## src/rtl/traffic_light_monitor_if.sv

```systemverilog
// rtl/traffic_light_monitor_if.sv - lamp sample / status bundle for the traffic light monitor
interface traffic_light_monitor_if;
  logic [2:0] lights;
  logic       clr_err;
  logic [1:0] phase;
  logic       locked;
  logic       err_enc;
  logic       err_seq;
  logic       err_time;
  logic       err_pulse;
  logic [7:0] cycle_count;

  modport master (
    output lights, clr_err,
    input  phase, locked, err_enc, err_seq, err_time, err_pulse, cycle_count
  );

  modport slave (
    input  lights, clr_err,
    output phase, locked, err_enc, err_seq, err_time, err_pulse, cycle_count
  );
endinterface

```

## src/rtl/traffic_light_monitor.sv

```systemverilog
// rtl/traffic_light_monitor.sv - checks lamp encoding, phase order and phase durations
module traffic_light_monitor #(
  parameter int unsigned RED_LEN = 5,
  parameter int unsigned GRN_LEN = 5,
  parameter int unsigned YEL_LEN = 3
) (
  input logic                    clk,
  input logic                    rst,
  traffic_light_monitor_if.slave bus
);

  localparam logic [2:0] LAMP_RED = 3'b100;
  localparam logic [2:0] LAMP_GRN = 3'b001;
  localparam logic [2:0] LAMP_YEL = 3'b010;

  localparam logic [7:0] LEN_RED = 8'(RED_LEN);
  localparam logic [7:0] LEN_GRN = 8'(GRN_LEN);
  localparam logic [7:0] LEN_YEL = 8'(YEL_LEN);

  typedef enum logic {
    ST_SYNC  = 1'b0,
    ST_TRACK = 1'b1
  } state_t;

  state_t     r_state, w_state;
  logic [2:0] r_prev, w_prev;
  logic [7:0] r_run_len, w_run_len;
  logic [1:0] r_phase, w_phase;
  logic       r_locked, w_locked;
  logic       r_err_enc, w_err_enc;
  logic       r_err_seq, w_err_seq;
  logic       r_err_time, w_err_time;
  logic       r_err_pulse, w_err_pulse;
  logic [7:0] r_cycle_count, w_cycle_count;

  logic       w_enc_ev;
  logic       w_seq_ev;
  logic       w_time_ev;
  logic [7:0] w_run_inc;
  logic       w_order_ok;
  logic       w_len_ok;

  function automatic logic is_legal(input logic [2:0] s);
    return (s == LAMP_RED) || (s == LAMP_GRN) || (s == LAMP_YEL);
  endfunction

  // Required run length for the phase a (legal) lamp value represents
  function automatic logic [7:0] len_of(input logic [2:0] s);
    case (s)
      LAMP_RED: return LEN_RED;
      LAMP_GRN: return LEN_GRN;
      LAMP_YEL: return LEN_YEL;
      default:  return 8'd0;
    endcase
  endfunction

  function automatic logic [1:0] decode(input logic [2:0] s);
    case (s)
      LAMP_RED: return 2'b00;
      LAMP_GRN: return 2'b01;
      LAMP_YEL: return 2'b10;
      default:  return 2'b11;
    endcase
  endfunction

  // Next state and registered outputs, decided from the current sample against prev
  always_comb begin
    w_state       = r_state;
    w_prev        = bus.lights;
    w_run_len     = r_run_len;
    w_phase       = decode(bus.lights);
    w_cycle_count = r_cycle_count;
    w_enc_ev      = 1'b0;
    w_seq_ev      = 1'b0;
    w_time_ev     = 1'b0;
    w_run_inc     = (r_run_len == 8'hFF) ? r_run_len : r_run_len + 8'd1;
    w_order_ok    = ((r_prev == LAMP_RED) && (bus.lights == LAMP_GRN)) ||
                    ((r_prev == LAMP_GRN) && (bus.lights == LAMP_YEL)) ||
                    ((r_prev == LAMP_YEL) && (bus.lights == LAMP_RED));
    w_len_ok      = (r_run_len == len_of(r_prev));

    if (!is_legal(bus.lights)) begin
      w_enc_ev  = 1'b1;
      w_state   = ST_SYNC;
      w_run_len = 8'd0;
      w_phase   = 2'b11;
    end else begin
      case (r_state)
        ST_SYNC: begin
          if (is_legal(r_prev) && (bus.lights != r_prev)) begin
            // First transition after sync: start counting, nothing to check yet
            w_state   = ST_TRACK;
            w_run_len = 8'd1;
          end else if (bus.lights == r_prev) begin
            w_run_len = w_run_inc;
          end else begin
            w_run_len = 8'd1;
          end
        end
        ST_TRACK: begin
          if (bus.lights == r_prev) begin
            if (r_run_len == len_of(bus.lights)) begin
              w_time_ev = 1'b1;
              w_state   = ST_SYNC;
            end else begin
              w_run_len = w_run_inc;
            end
          end else begin
            w_seq_ev  = !w_order_ok;
            w_time_ev = !w_len_ok;
            w_run_len = 8'd1;
            if (!w_order_ok || !w_len_ok) begin
              w_state = ST_SYNC;
            end else if ((r_prev == LAMP_YEL) && (r_cycle_count != 8'hFF)) begin
              w_cycle_count = r_cycle_count + 8'd1;
            end
          end
        end
        default: begin
          w_state   = ST_SYNC;
          w_run_len = 8'd0;
        end
      endcase
    end

    w_locked    = (w_state == ST_TRACK);
    // A fresh error beats a clear request on the same edge
    w_err_enc   = (r_err_enc  && !bus.clr_err) || w_enc_ev;
    w_err_seq   = (r_err_seq  && !bus.clr_err) || w_seq_ev;
    w_err_time  = (r_err_time && !bus.clr_err) || w_time_ev;
    w_err_pulse = w_enc_ev || w_seq_ev || w_time_ev;
  end

  // State and output registers with asynchronous reset
  always_ff @(posedge clk or posedge rst) begin
    if (rst) begin
      r_state       <= ST_SYNC;
      r_prev        <= 3'b000;
      r_run_len     <= 8'd0;
      r_phase       <= 2'b11;
      r_locked      <= 1'b0;
      r_err_enc     <= 1'b0;
      r_err_seq     <= 1'b0;
      r_err_time    <= 1'b0;
      r_err_pulse   <= 1'b0;
      r_cycle_count <= 8'd0;
    end else begin
      r_state       <= w_state;
      r_prev        <= w_prev;
      r_run_len     <= w_run_len;
      r_phase       <= w_phase;
      r_locked      <= w_locked;
      r_err_enc     <= w_err_enc;
      r_err_seq     <= w_err_seq;
      r_err_time    <= w_err_time;
      r_err_pulse   <= w_err_pulse;
      r_cycle_count <= w_cycle_count;
    end
  end

  assign bus.phase       = r_phase;
  assign bus.locked      = r_locked;
  assign bus.err_enc     = r_err_enc;
  assign bus.err_seq     = r_err_seq;
  assign bus.err_time    = r_err_time;
  assign bus.err_pulse   = r_err_pulse;
  assign bus.cycle_count = r_cycle_count;

endmodule
```

## src/flat_wrapper.sv

```systemverilog
// flat-port wrapper written by rule: the top's interface ports become plain ports
module traffic_light_monitor_flat 
#(
  parameter int unsigned RED_LEN = 5,
  parameter int unsigned GRN_LEN = 5,
  parameter int unsigned YEL_LEN = 3
)
  (clk, rst, bus_lights, bus_clr_err, bus_phase, bus_locked, bus_err_enc, bus_err_seq, bus_err_time, bus_err_pulse, bus_cycle_count);
  traffic_light_monitor_if bus_i ();
  input logic clk;
  input logic rst;
  input wire logic [$bits(bus_i.lights)-1:0] bus_lights;
  input wire logic [$bits(bus_i.clr_err)-1:0] bus_clr_err;
  output wire logic [$bits(bus_i.phase)-1:0] bus_phase;
  output wire logic [$bits(bus_i.locked)-1:0] bus_locked;
  output wire logic [$bits(bus_i.err_enc)-1:0] bus_err_enc;
  output wire logic [$bits(bus_i.err_seq)-1:0] bus_err_seq;
  output wire logic [$bits(bus_i.err_time)-1:0] bus_err_time;
  output wire logic [$bits(bus_i.err_pulse)-1:0] bus_err_pulse;
  output wire logic [$bits(bus_i.cycle_count)-1:0] bus_cycle_count;
  assign bus_i.lights = bus_lights;
  assign bus_i.clr_err = bus_clr_err;
  assign bus_phase = bus_i.phase;
  assign bus_locked = bus_i.locked;
  assign bus_err_enc = bus_i.err_enc;
  assign bus_err_seq = bus_i.err_seq;
  assign bus_err_time = bus_i.err_time;
  assign bus_err_pulse = bus_i.err_pulse;
  assign bus_cycle_count = bus_i.cycle_count;
  traffic_light_monitor #(.RED_LEN(RED_LEN), .GRN_LEN(GRN_LEN), .YEL_LEN(YEL_LEN)) u_core (.clk(clk), .rst(rst), .bus(bus_i));
endmodule
```

## config.mk

```make
export PLATFORM = asap7
export DESIGN_NAME = traffic_light_monitor_flat
export DESIGN_NICKNAME = d
export VERILOG_FILES = /design/src/rtl/traffic_light_monitor_if.sv /design/src/rtl/traffic_light_monitor.sv /design/src/flat_wrapper.sv
export SDC_FILE = /design/constraint.sdc
export NUM_CORES = 1
export LEC_CHECK = 0
export BUFFER_PORTS_ARGS = -buffer_cell BUFx4_ASAP7_75t_R
export CAP_MARGIN = 20
export CELL_PAD_IN_SITES_DETAIL_PLACEMENT = 1
export CELL_PAD_IN_SITES_GLOBAL_PLACEMENT = 2
export CORE_MARGIN = 2.5
export CORE_UTILIZATION = 43
export CORNER = WC
export CTS_CLUSTER_SIZE = 24
export DETAILED_ROUTE_END_ITERATION = 8
export PLACE_DENSITY = 0.95
export SYNTH_ARGS = -nofsm -noshare
export SYNTH_HDL_FRONTEND = slang
export SYNTH_SLANG_ARGS = --single-unit
```

## constraint.sdc

```tcl
# times in ps, capacitances in fF
create_clock -name clk -period 940 [get_ports clk]
set_clock_uncertainty 15 [all_clocks]
set_input_delay 188 -clock clk [delete_from_list [all_inputs] [get_ports clk]]
set_output_delay 188 -clock clk [all_outputs]
set_load 1 [all_outputs]
```

# Yosys cells after proc, flatten, opt, wreduce, memory -nomap -nowiden
# Cells that the tools add are included.
word_totals:
  ff_bits: 26
  inputBits: 6
  output_inout_bits: 15
  elab_cells: 81
op_classes:
  n_addsub: 2
  n_eq_ne: 13
  muxes: 28
  n_bitwise: 3
  reduce_logical: 26
op_table:
  columns: ["cell", "n"]
  rows:
  - ["$mux W8", 9]
  - ["$add A8 B1 Y8 const B", 2]
  - ["$pmux W8 S2", 1]
  - ["$mux W1", 13]
  - ["$logic_or A1 B1 Y1", 12]
  - ["$pmux W3 S2", 2]
  - ["$eq A8 B3 Y1", 1]
  - ["$eq A8 B8 Y1", 1]
  - ["$eq A8 B8 Y1 const B", 1]
  - ["$logic_and A1 B1 Y1", 8]
  - ["$ne A8 B8 Y1 const B", 1]
  - ["$eq A3 B1 Y1 const B", 2]
  - ["$eq A3 B2 Y1 const B", 2]
  - ["$eq A3 B3 Y1 const B", 2]
  - ["$pmux W2 S3", 1]
  - ["$reduce_and A5 Y1", 1]
  - ["$ne A4 B4 Y1 const B", 1]
  - ["$reduce_or A2 Y1", 2]
  - ["$eq A3 B3 Y1", 1]
  - ["$logic_not A1 Y1", 3]
  - ["$ne A3 B3 Y1", 1]
  - ["$not A1 Y1", 3]
  - ["$mux W2", 1]
  - ["$pmux W1 S2", 1]

# Depth between registers and ports, before layout
# Gate-level depths: netlist of the first run.
depth:
  ltp_word: 12
  mapped_depth: 8

# Worst setup path after synthesis of the first run
# OpenSTA, ideal clock, no wires.
synth_timing:
  path_kind: "input to register"
  start: "in bus_lights[2]"
  end: "reg u_core.r_cycle_count[3], in the netlist u_core.bus.cycle_count[3]"
  t_arrival_ps: 490.4
  t_required_ps: 885.9
  slack_ps: 395.5
  path_stages: 8
  path_buffers: 2
  path_cell_list: "BUFx6f XNOR2x1 OR2x2 BUFx6f NAND2x2 AND3x4 AND5x1 XNOR2x1"
synth_via:
  elab_chain_len: 8
  word_cells_on_any_way: 16
synth_rtl:
  columns: ["element", "line_no", "rtl"]
  rows:
  - ["from (decl)", "flat_wrapper.sv:12", "input wire logic [$bits(bus_i.lights)-1:0] bus_lights;"]
  - ["$eq A3 B1 Y1 or $eq A3 B2 Y1 (tied branches)", "traffic_light_monitor.sv:44, traffic_light_monitor.sv:77, traffic_light_monitor.sv:78", null]
  - ["$logic_and A1 B1 Y1, on equally long branches", "traffic_light_monitor.sv:77, traffic_light_monitor.sv:78", null]
  - ["$logic_or A1 B1 Y1", "traffic_light_monitor.sv:77", "w_order_ok = ((r_prev == LAMP_RED) && (bus.lights == LAMP_GRN)) ||"]
  - ["$logic_or A1 B1 Y1", "traffic_light_monitor.sv:78", "((r_prev == LAMP_GRN) && (bus.lights == LAMP_YEL)) ||"]
  - ["$logic_not A1 Y1", "traffic_light_monitor.sv:112", "if (!w_order_ok || !w_len_ok) begin"]
  - ["$logic_or A1 B1 Y1", "traffic_light_monitor.sv:112", null]
  - ["$not A1 Y1 (no source line)", null, null]
  - ["$reduce_and A5 Y1 (no source line) (*)", null, null]
  - ["to (signal assigned)", "traffic_light_monitor.sv:157", "r_cycle_count <= w_cycle_count;"]
  - ["to (decl)", "traffic_light_monitor.sv:34", "logic [7:0] r_cycle_count, w_cycle_count;"]
# Mark *: on every way between the ends. The rest lies on a longest branch, timed or not.
# A chain may end at the register's enable or synchronous reset.

# Worst setup path after layout of the first run
layout_timing:
  start: "reg u_core.r_prev[1]"
  end: "reg u_core.r_run_len[1]"
layout_via:
  elab_chain_len: 7
  word_cells_on_any_way: 14
layout_rtl:
  columns: ["element", "line_no", "rtl"]
  rows:
  - ["from (decl)", "traffic_light_monitor.sv:26", "logic [2:0] r_prev, w_prev;"]
  - ["from (signal assigned)", "traffic_light_monitor.sv:149", "r_prev <= w_prev;"]
  - ["$eq A3 B3 Y1 or $eq A3 B1 Y1 (tied branches)", "traffic_light_monitor.sv:44", "return (s == LAMP_RED) || (s == LAMP_GRN) || (s == LAMP_YEL);"]
  - ["$logic_or A1 B1 Y1 (2 in a row)", "traffic_light_monitor.sv:44", null]
  - ["$logic_and A1 B1 Y1", "traffic_light_monitor.sv:90", "if (is_legal(r_prev) && (bus.lights != r_prev)) begin"]
  - ["$mux W8", "traffic_light_monitor.sv:90", null]
  - ["$pmux W8 S2", "traffic_light_monitor.sv:88", "case (r_state)"]
  - ["$mux W8", "traffic_light_monitor.sv:82", "if (!is_legal(bus.lights)) begin"]
  - ["to (signal assigned)", "traffic_light_monitor.sv:150", "r_run_len <= w_run_len;"]
  - ["to (decl)", "traffic_light_monitor.sv:27", "logic [7:0] r_run_len, w_run_len;"]
# Several ways; a longest one is shown, not always the timed one.

==> results of run 1 <==
worst max-delay path: stages (launching register included):
cell and delay, ps:
DFFASRHQNx1 169, XNOR2x2 82, OR3x1 71, INVx1 41, AND2x2 53, OA21x2 38
OA21x2 31
worst paths after layout:
kind	start	end	slack, ps	cells after the start
min in group asynchronous	rst	u_core.bus.cycle_count[3]$_DFFE_PP0P_	143	2
hold / removal	u_core.bus.cycle_count[3]$_DFFE_PP0P_	u_core.bus.cycle_count[3]$_DFFE_PP0P_	73	1
hold reg to reg	u_core.bus.cycle_count[3]$_DFFE_PP0P_	u_core.bus.cycle_count[3]$_DFFE_PP0P_	73	1
setup / recovery	u_core.r_prev[1]$_DFF_PP0_	u_core.r_run_len[1]$_DFFE_PP0P_	414	6
setup reg to reg	u_core.r_prev[1]$_DFF_PP0_	u_core.r_run_len[1]$_DFFE_PP0P_	414	6
max in group asynchronous	rst	u_core.bus.phase[1]$_DFF_PP1_	595	3
power by group:
part	switching (mW)	internal, mW
clock	0.00780	0.00299
sequential	0.00121	0.0197
combinational	0.00508	0.00460
metrics by stage:
stage / hold slack, ps / util, %
CTS: 73.2 / 52.4
finish: 72.7 / 52.4
global route: 76.5 / 52.4
floorplan: 70.8 / -
global placement: 75.8 / 51.9
detailed placement: 75.3 / 51.9
layout make-up:
class / count / area [um^2]
clock buffers: 3 / 0.219
well taps: 54 / 1.57
repair buffers: 21 / 2.11
tie cells: 26 / 1.14
flip-flops and latches: 26 / 9.86
multi-input cells: 109 / 12.9
fillers: 383 / 26.6
inverters: 32 / 1.43
clock inverters: 1 / 0.0729
registers in the layout, indices dropped and copies added (netlist names):
name                    count
u_core.bus.cycle_count      8
u_core.bus.err_enc          1
u_core.bus.err_pulse        1
u_core.bus.err_seq          1
u_core.bus.err_time         1
u_core.bus.phase            2
u_core.r_prev               3
u_core.r_run_len            8
u_core.r_state              1
per-layer routing:
| metal | vias to the layer above | track usage, % | wire, um | part of all wire [%] |
|---|---|---|---|---|
| M2 | 892 | 8.23 | 200 | 43 |
| M1 | 640 | - | - | - |
| M7 | - | 0 | 0 | 0 |
| M5 | 0 | 1.04 | 12 | 2.6 |
| M3 | 58 | 7.01 | 222 | 48 |
| M6 | 0 | 0 | 0 | 0 |
| M4 | 11 | 1.02 | 30 | 6.5 |
placed cells by master, fill, tap and decap left out, types with 5 or more instances in the layout:
cell / instances
OR2x2: 7
AO21x1: 8
AND3x1: 6
OA21x2: 5
BUFx4: 20
INVx1: 30
TIEHIx1: 26
NOR2x1: 6
OR3x1: 8
NAND2x1: 8
XNOR2x1: 6
OA211x2: 5
DFFASRHQNx1: 26
AND2x2: 5
logic make-up (layout without fill, tap and decap cells):
| logic type | count (synthesis) | in the layout | share of synthesized area (%) |
|---|---|---|---|
| AOI/OAI and AO/OA | 33 | 33 | 15.9 |
| DFF | 26 | 26 | 38.5 |
| and+or+nand+nor | 62 | 62 | 25.3 |
| buffers and inverters | 42 | 57 | 10.9 |
| other | 1 | 26 | 0.171 |
| xor gates and xnor gates | 14 | 14 | 9.18 |
==> results.md, run 1 <==
- Critical-path maximum fanout: 10
- Setup TNS: 0 ps
- Clk slew on worst S/H paths: 69 ps
- Distinct cell type count after synthesis: 42
- Final WS setup: 414 ps
- Largest net degree at the start of global routing: 16
- Routed length per instance: 1.71 um
- Clock root buffer: BUFx2
- Postcts setup bufs: 0
- Buffers added on ports: 20
- Core area: 55.9 um^2
- Max-Cap Viols: 0
- Site Rows: 27
- I/O pins: 21
- Gr usage total: between 3 and 4%
- Count of final setup violators: 0
- Final period util: a little under three fifths
- Hold buffer count at cts: 0
- DP Worst Slack: 359 ps
- Post-layout net count: 225
- Share of layout cells above drive strength 1: between 30% and 40%
- Vias in the first global route: 1,570
- Tightest Pin Transition: 191 ps
- Synth Instances: 178
- Drt pass-1 iters: 2
- HPWL Detailed: 386 um
- Area contributors post-synth: DFFASRHQNx1, INVx1, XNOR2x1
- Seq/Total Area, Yosys: 38.5%
- Final Power: 0.0417 mW
- Fmax achieved: between 1500 and 2000 MHz
- Status: finished, final reports clean
- Vias: 1,601
- Die area: 162 um^2
- Initial DRC count: 48
- Worst slew margin: 40.4%
- Count leader, synth: INVx1
- Via/cell ratio: 5.89
- Synth top area share: 38.5%
- DIE WIDTH: 12.7 um
- Initial Util: between 40% and 50%
- CTS tree: built
- Lkg Pwr: approximately 300 nW
- Critical Path RT: 976 ps
- Area leader, netlist: DFFASRHQNx1
- Final min period: between 500 and 600 ps
- Total power per unit cell area: 1420 nW/um^2
- Top cells by count, synth: INVx1, DFFASRHQNx1, AO21x1, NAND2x1, OR3x1
- RD Place Congestion: 0.542
- Non-filler instance count after layout: between 200 and 300
- Crit path DAT: between 500 and 600 ps
- Slew Limit Fails: 0
- Mean post-synth cell area: 0.144 um^2
- Die Y: ~13 um
- RSZ-0062 raised after global routing: false
- Hold WC Path Type: flop to flop
- Main synth FF type: DFFASRHQNx1
- Clk Latency, worst-skew pair: 76 ps
- Dpl cells: 268
- Critical path class: flop to flop
- Num CTS Buffers: 3
- Design Area, Final: between 20 and 30 um^2
- Clk sinks: 26
- Worst setup EP type: flop
- Fin. Hold Viols: 0
- Routed WL: 465 um
- Area after DPL: approximately 29 um^2
- CTS-repair resized insts: 0
- Ys async rst share: 100%
- Residual DRC count: 0
- Htree depth: 1
- Post-DRT Antenna Nets: 0
- # diodes: 0
- First-pass GRT wire length: 772 um
- Critical path startpoint category: flop
- Grt ovf: 0
- IR drop worst, VDD: ~0.0004 V
- Mapped Area: around 26 um^2
- Synthesized flop and latch total: 26
- Clock buffer depth: 2
- YS warnings: 1
- Area delta synth->final: 14.5%
(Power assumes the default switching activity.)
==> inputs of run 2 (changes only) <==
Settings changed: ABC_AREA set to 1, CORE_UTILIZATION 43 to 36, PLACE_DENSITY 0.95 to 0.89.
Clock period 940 ps to 440 ps, I/O delays scaled along.
==> run 2 against run 1 <==
The run now ends with setup timing unresolved. Sequential cell count unchanged. Wire length grew 23%. First-iteration DRC count down 44%. Clock-buffer cell count is 1 higher. Clock power increased to 2.6 times the previous value. Critical endpoint is now u_core.bus.err_time$_DFF_PP0_.
==> results.md, run 2 <==
- Main synth FF type: DFFASRHQNx1 (unchanged)
- Worst r2r dst: u_core.bus.err_time$_DFF_PP0_ (was u_core.r_run_len[1]$_DFFE_PP0P_)
- Critical Path RT: 473 ps (was 976 ps)
- Vias: 1,963 (was 1,601)
- Via/cell ratio: 5.29 (was 5.89)
- Top cells by count, synth: INVx1, DFFASRHQNx1, NAND2x1 (was INVx1, DFFASRHQNx1, AO21x1, NAND2x1, OR3x1)
- Fmax achieved: 2200 MHz (was 1900 MHz)
- Lkg Pwr: 425 nW (was 300 nW)
- RSZ-0062 raised after global routing: true (was false)
- Critical-path maximum fanout: 5 (was 10)
- Htree depth: 1 (unchanged)
- Residual DRC count: 0 (unchanged)
- FF-to-FF path depth: 7 (was 6)
- CTS tree: built (unchanged)
- Area of the multi-input gates: 16.7 um^2 (was 12.9 um^2)
- R2R Setup Slk: -15 ps (was 414 ps)
- # diodes: 0 (unchanged)
- Fin. Hold Viols: 0 (unchanged)
- Synthesized flop and latch total: 26 (unchanged)
- Num CTS Buffers: 3 (unchanged)
- Routed WL: 574 um (was 465 um)
- Hold buffer count at cts: 0 (unchanged)
- Worst setup EP type: flop (unchanged)
- Synth top area share: 34.1% (was 38.5%)
- Clk slew on worst S/H paths: 69 ps (about the same)
- DP Worst Slack: -20.0 ps (was 359 ps)
- Area delta synth->final: 31.9% (was 14.5%)
- Post-DRT Antenna Nets: 0 (unchanged)
- Area after DPL: 36.9 um^2 (was 29.0 um^2)
- Post-layout net count: 314 (was 225)
- Register area: 9.86 um^2 (unchanged)
- First-pass GRT wire length: 966 um (was 772 um)
- Seq/Total Area, Yosys: 34.1% (was 38.5%)
- Commonest cells after routing, fill and taps aside: BUFx2, INVx1, DFFASRHQNx1, TIEHIx1, NAND2x1 (was INVx1, DFFASRHQNx1, TIEHIx1)
- Crit path DAT: 488 ps (was 562 ps)
- Routed length per instance: 1.55 um (was 1.71 um)
- Hold endpoint: u_core.r_prev[0]$_DFF_PP0_ (was u_core.bus.cycle_count[3]$_DFFE_PP0P_)
- Initial DRC count: 27 (was 48)
- FF-to-FF Start: u_core.r_prev[0]$_DFF_PP0_ (was u_core.r_prev[1]$_DFF_PP0_)
- Critical path class: flop to flop (unchanged)
- Final period util: 103% (was 55.9%)
- Failing checks: setup timing
- HPWL Detailed: 506 um (was 386 um)
- Slew Limit Fails: 0 (unchanged)
- Die Y: 14.0 um (was 12.7 um)
- Drt pass-1 iters: 3 (was 2)
- Clock buffer depth: 2 (unchanged)
- Clk Latency, worst-skew pair: 76 ps (about the same)
- Layout fillers: 559 (was 383)
- Synth Instances: 213 (was 178)
- Site Rows: 32 (was 27)
- Mapped Area: 28.9 um^2 (was 25.6 um^2)
- Hold wc startpoint: bus_lights[0] (was u_core.bus.cycle_count[3]$_DFFE_PP0P_)
- Worst slew margin: 61.2% (was 40.4%)
- Total power per unit cell area: 2600 nW/um^2 (was 1420 nW/um^2)
- Clock root buffer: BUFx2 (unchanged)
- Routed length on M2: 221 um (was 200 um)
- Share of layout cells above drive strength 1: 39.7% (was 32.1%)
- Hold WC Path Type: input port to flop (was flop to flop)
- Grt ovf: 0 (unchanged)
- Ys async rst share: 100% (unchanged)
- Final WS setup: -15.1 ps (was 414 ps)
- Area contributors post-synth: DFFASRHQNx1, OAI21x1, NAND2x1 (was DFFASRHQNx1, INVx1, XNOR2x1)
- Gr usage total: 3.74% (was 3.57%)
- Area leader, netlist: DFFASRHQNx1 (unchanged)
- Count of final setup violators: 11 (was 0)
- Most common cell after layout, fill and taps aside: BUFx2 (was INVx1)
- Final design utilization: 49.5% (was 52.4%)
- Tightest Pin Transition: 124 ps (was 191 ps)
- Largest net degree at the start of global routing: 15 (was 16)
- Initial Util: 37.6% (was 45.7%)
- Core area: 77.0 um^2 (was 55.9 um^2)
- Status: finished, violations left (was finished, final reports clean)
- Count leader, synth: INVx1 (unchanged)
- RD Place Congestion: 0.541 (was 0.542)
- Critical path startpoint category: flop (unchanged)
- Clk sinks: 26 (unchanged)
- Design Area, Final: 38.1 um^2 (was 29.3 um^2)
- I/O pins: 21 (unchanged)
- Final min period: 455 ps (was 526 ps)
- Hold depth: 1 (unchanged)
- Distinct cell type count after synthesis: 32 (was 42)
- Die area: 195 um^2 (was 162 um^2)
- Buffers added on ports: 20 (unchanged)
- IR drop worst, VDD: 0.000844 V (was 0.000394 V)
- Max-Cap Viols: 0 (unchanged)
- WL M3: 314 um (was 222 um)
- Setup TNS: -87.6 ps (was 0 ps)
- YS warnings: 1 (unchanged)
- DIE WIDTH: 14.0 um (was 12.7 um)
- Mean post-synth cell area: 0.136 um^2 (was 0.144 um^2)
- DR WL M4: 24 um (was 30 um)
- Vias in the first global route: 2,067 (was 1,570)
## run 2: changes by cell type after synthesis, moves of 4 or more
| cell | change |
|---|---|
| AND4x2 | -4 |
| NAND2x1 | +18 |
| XNOR2x1 | -6 |
| AO21x1 | -6 |
| NOR3x1 | +7 |
| OR2x2 | -5 |
| OA211x2 | -5 |
| NAND3x1 | +5 |
| NOR2x1 | +11 |
| AOI21x1 | +5 |
| OAI21x1 | +21 |
| XOR2x2 | +10 |
## run 2: cell type report
type                       count  share of cell area, %
tap                           64                   4.89
clock buffer                   4                   1.03
inverter                      38                   5.20
timing repair buffer          73                   16.3
sequential                    26                   25.8
tie                           26                   2.98
multi-input combinational    140                   43.7
## run 2: critical path, cell delays in order, from the launching register on
cell and delay (ps):
DFFASRHQNx1 130, BUFx2 46, BUFx3 26, XOR2x2 54, NAND3x2 23, OR3x1 59
OR2x6 52, NAND3x1 20
## run 2: metrics by stage
stage          hold WS [ps]  total power, mW  std cells
5_1_grt               0.196            0.104        371
4_1_cts                5.59           0.0994        367
2_1_floorplan          54.1           0.0599        238
3_5_place_dp           79.8           0.0712        363
6_report               8.21           0.0992        371
3_3_place_gp           79.5           0.0707        363
## run 2: how the worst max path moves through the flow
stage                                                startpoint                               endpoint  slack, ps  cells after the start
after floorplan           u_core.bus.cycle_count[0]$_DFFE_PP0P_  u_core.bus.cycle_count[0]$_DFFE_PP0P_        -12                      7
final                                u_core.r_prev[0]$_DFF_PP0_          u_core.bus.err_time$_DFF_PP0_        -15                      7
after CTS                            u_core.r_prev[0]$_DFF_PP0_         u_core.bus.err_pulse$_DFF_PP0_        -14                      8
after global placement               u_core.r_prev[0]$_DFF_PP0_  u_core.bus.cycle_count[0]$_DFFE_PP0P_        -14                      8
after detailed placement                          bus_lights[0]  u_core.bus.cycle_count[6]$_DFFE_PP0P_        -20                     10
after global routing                 u_core.r_prev[0]$_DFF_PP0_  u_core.bus.cycle_count[0]$_DFFE_PP0P_        -34                      8
## run 2: power breakdown
part           leakage (nW)  switching [mW]  total, mW  internal (mW)
Sequential             55.0        0.000922     0.0382         0.0372
Clock                  6.13          0.0164     0.0279         0.0115
Combinational           364          0.0179     0.0330         0.0148
## run 2: kinds of logic (layout without fill, tap and decap cells)
group | count (synthesis) | in the layout | share of synthesized area (%)
AND/OR/NAND/NOR | 85 | 85 | 31.5
buffers and inverters | 46 | 115 | 9.68
XOR/XNOR | 14 | 14 | 7.77
flip-flops | 26 | 26 | 34.1
other | 1 | 26 | 0.151
AO/OA/AOI/OAI | 41 | 41 | 16.8
## run 2: repair_timing
item / 4_1_cts / 5_1_grt
hold endpoints to repair: 0 / 0
resized for setup: 5 / 5
setup endpoints to repair: 14 / 16
pin swaps: 14 / 1
setup buffers: 0 / 4
## run 2: per-layer routing
layer,part of all wire [%],global-route usage (%)
M2,39,7.74
M6,0,0
M3,55,8.38
M5,2.4,0.845
M4,4.2,0.911
M7,0,0
==> inputs of run 3 (changes only) <==
Settings changed: CELL_PAD_IN_SITES_DETAIL_PLACEMENT 1 to unset, CELL_PAD_IN_SITES_GLOBAL_PLACEMENT 2 to unset, CORE_UTILIZATION 36 to 54, SLEW_MARGIN set to 20.
==> run 3 against run 2 <==
Highest routed layer unchanged. Die area down 22%. Largest power group unchanged. Total power is 3.7% lower. Wire length increased by 5.4%. Core utilization grew 25 points. Sequential power is essentially flat. The run still ends with setup timing unresolved.
==> results.md, run 3 (synthesis results as in run 2) <==
- Area after DPL: 36.5 um^2 (was 36.9 um^2)
- Grt ovf: 0 (unchanged)
- Die Y: 12.3 um (was 14.0 um)
- Routed WL: 605 um (was 574 um)
- RD Place Congestion: 0.532 (was 0.541)
- Share of layout cells above drive strength 1: 39.9% (was 39.7%)
- CTS tree: built (unchanged)
- FF-to-FF Start: u_core.r_prev[0]$_DFF_PP0_ (unchanged)
- First-pass GRT wire length: 981 um (was 966 um)
- Fin. Hold Viols: 0 (unchanged)
- Site Rows: 26 (was 32)
- Final WS setup: -23.0 ps (was -15.1 ps)
- Clk sinks: 26 (unchanged)
- RSZ-0062 raised after global routing: true (unchanged)
- Initial DRC count: 32 (was 27)
- Worst r2r dst: u_core.bus.cycle_count[0]$_DFFE_PP0P_ (was u_core.bus.err_time$_DFF_PP0_)
- Clock buffer depth: 2 (unchanged)
- Max-Cap Viols: 0 (unchanged)
- Gr usage total: 4.96% (was 3.74%)
- Cell Chain, Critical Path: BUFx3 > INVx3 > AOI21x1 > OAI21x1 > XOR2x2 > INVx2 > NAND3x2 > NOR3x1 > NOR2x1 (was BUFx2 > BUFx3 > XOR2x2 > NAND3x2 > OR3x1 > OR2x6 > NAND3x1)
- Largest delay contributor family on the critical path: flip-flops (was simple AND/OR/NAND/NOR gates)
- Crit path DAT: 496 ps (was 488 ps)
- Clk Latency, worst-skew pair: 76 ps (about the same)
- Crit path from: u_core.r_prev[0]$_DFF_PP0_ (unchanged)
- Slew Limit Fails: 0 (unchanged)
- Hold depth: 1 (unchanged)
- Residual DRC count: 0 (unchanged)
- Vias in the first global route: 2,073 (was 2,067)
- Critical Path RT: 473 ps (about the same)
- Critical path startpoint category: flop (unchanged)
- Clk slew on worst S/H paths: 71 ps (was 69 ps)
- DP Worst Slack: -25.4 ps (was -20.0 ps)
- Fmax achieved: 2160 MHz (was 2200 MHz)
- Total power per unit cell area: 2510 nW/um^2 (was 2600 nW/um^2)
- DR WL M4: 53 um (was 24 um)
- FF-to-FF path depth: 9 (was 7)
- R2R Setup Slk: -23 ps (was -15 ps)
- Status: finished, violations left (unchanged)
- Critical path class: flop to flop (unchanged)
- Routed length on M2: 204 um (was 221 um)
- HPWL Detailed: 469 um (was 506 um)
- Hold wc startpoint: bus_lights[0] (unchanged)
- Buffers added on ports: 20 (unchanged)
- Clock root buffer: BUFx2 (unchanged)
- Critical-path maximum fanout: 8 (was 5)
- Core area: 50.8 um^2 (was 77.0 um^2)
- Die area: 152 um^2 (was 195 um^2)
- Via/cell ratio: 6.08 (was 5.29)
- Worst slew margin: 30.1% (was 61.2%)
- Setup TNS: -145 ps (was -87.6 ps)
- Drt pass-1 iters: 4 (was 3)
- I/O pins: 21 (unchanged)
- Vias: 2,188 (was 1,963)
- Worst path buffer plus inverter count: 3 (was 2)
- Post-layout net count: 316 (was 314)
- Most common cell after layout, fill and taps aside: BUFx2 (unchanged)
- Largest net degree at the start of global routing: 16 (was 15)
- Post-DRT Antenna Nets: 0 (unchanged)
- Hold WC Path Type: input port to flop (unchanged)
- Slowest-stage cell, CP: DFFASRHQNx1 (unchanged)
- Final min period: 463 ps (was 455 ps)
- Worst setup EP type: flop (unchanged)
- Initial Util: 56.9% (was 37.6%)
- Final period util: 105% (was 103%)
- Design Area, Final: 38.1 um^2 (about the same)
- Hold endpoint: u_core.r_prev[0]$_DFF_PP0_ (unchanged)
- Area of the multi-input gates: 16.7 um^2 (about the same)
- # diodes: 0 (unchanged)
- WL M3: 336 um (was 314 um)
- Num CTS Buffers: 3 (unchanged)
- Tightest Pin Transition: 224 ps (was 124 ps)
- Area delta synth->final: 31.8% (was 31.9%)
- Htree depth: 1 (unchanged)
- CP peak stage delay: 116 ps (was 130 ps)
- Routed length per instance: 1.68 um (was 1.55 um)
- Layout fillers: 234 (was 559)
- IR drop worst, VDD: 0.00106 V (was 0.000844 V)
- Commonest cells after routing, fill and taps aside: BUFx2, INVx1, NAND2x1, DFFASRHQNx1, TIEHIx1 (was BUFx2, INVx1, DFFASRHQNx1, TIEHIx1, NAND2x1)
- Lkg Pwr: 434 nW (was 425 nW)
- DIE WIDTH: 12.3 um (was 14.0 um)
- Count of final setup violators: 11 (unchanged)
- Register area: 9.86 um^2 (unchanged)
- Failing checks: setup timing (unchanged)
[run 3: worst max-delay path by stage]
stage,end,cells past startpoint
final,u_core.bus.cycle_count[0]$_DFFE_PP0P_,9
after global routing,u_core.bus.cycle_count[0]$_DFFE_PP0P_,9
after CTS,u_core.bus.cycle_count[0]$_DFFE_PP0P_,9
after detailed placement,u_core.bus.cycle_count[0]$_DFFE_PP0P_,8
after global placement,u_core.bus.cycle_count[0]$_DFFE_PP0P_,8
after floorplan,u_core.bus.cycle_count[0]$_DFFE_PP0P_,7
[run 3: power by group]
| group | leakage [nW] | switching (mW) | internal [mW] |
|---|---|---|---|
| sequential | 55.0 | 0.000968 | 0.0372 |
| combinational | 376 | 0.0190 | 0.0163 |
| clock | 2.83 | 0.0161 | 0.00556 |
[run 3: repair_timing]
action,CTS,global route
resized for setup,9,6
gates cloned,0,0
hold buffers,0,0
pin swaps,14,6
hold endpoints to repair,0,0
endpoints found under the setup margin,11,15
setup buffers,6,2
[run 3: per-stage QoR]
stage	power (mW)	utilization, %	hold WS [ps]	std cells
after floorplan	0.0599	-	54.1	238
after global placement	0.0699	71.9	78.9	349
after CTS	0.0934	74.3	12.7	358
final	0.0956	75.0	12.3	360
after detailed placement	0.0703	71.9	83.1	349
after global routing	0.0981	75.0	10.3	360
[run 3: area by class of cell]
class	instances	area share [%]
sequential	26	25.9
clock buffer	3	0.574
tap	52	3.98
inverter	38	5.24
multi-input combinational	140	43.7
tie	26	2.99
timing repair buffer	75	17.6
[run 3: layer usage]
layer	vias up	track usage [%]	share of wire [%]
M4	13	1.13	8.8
M7	-	0	0
M3	128	11.5	56
M1	832	-	-
M2	1215	10.0	34
M6	0	0	0
M5	0	0.914	1.7
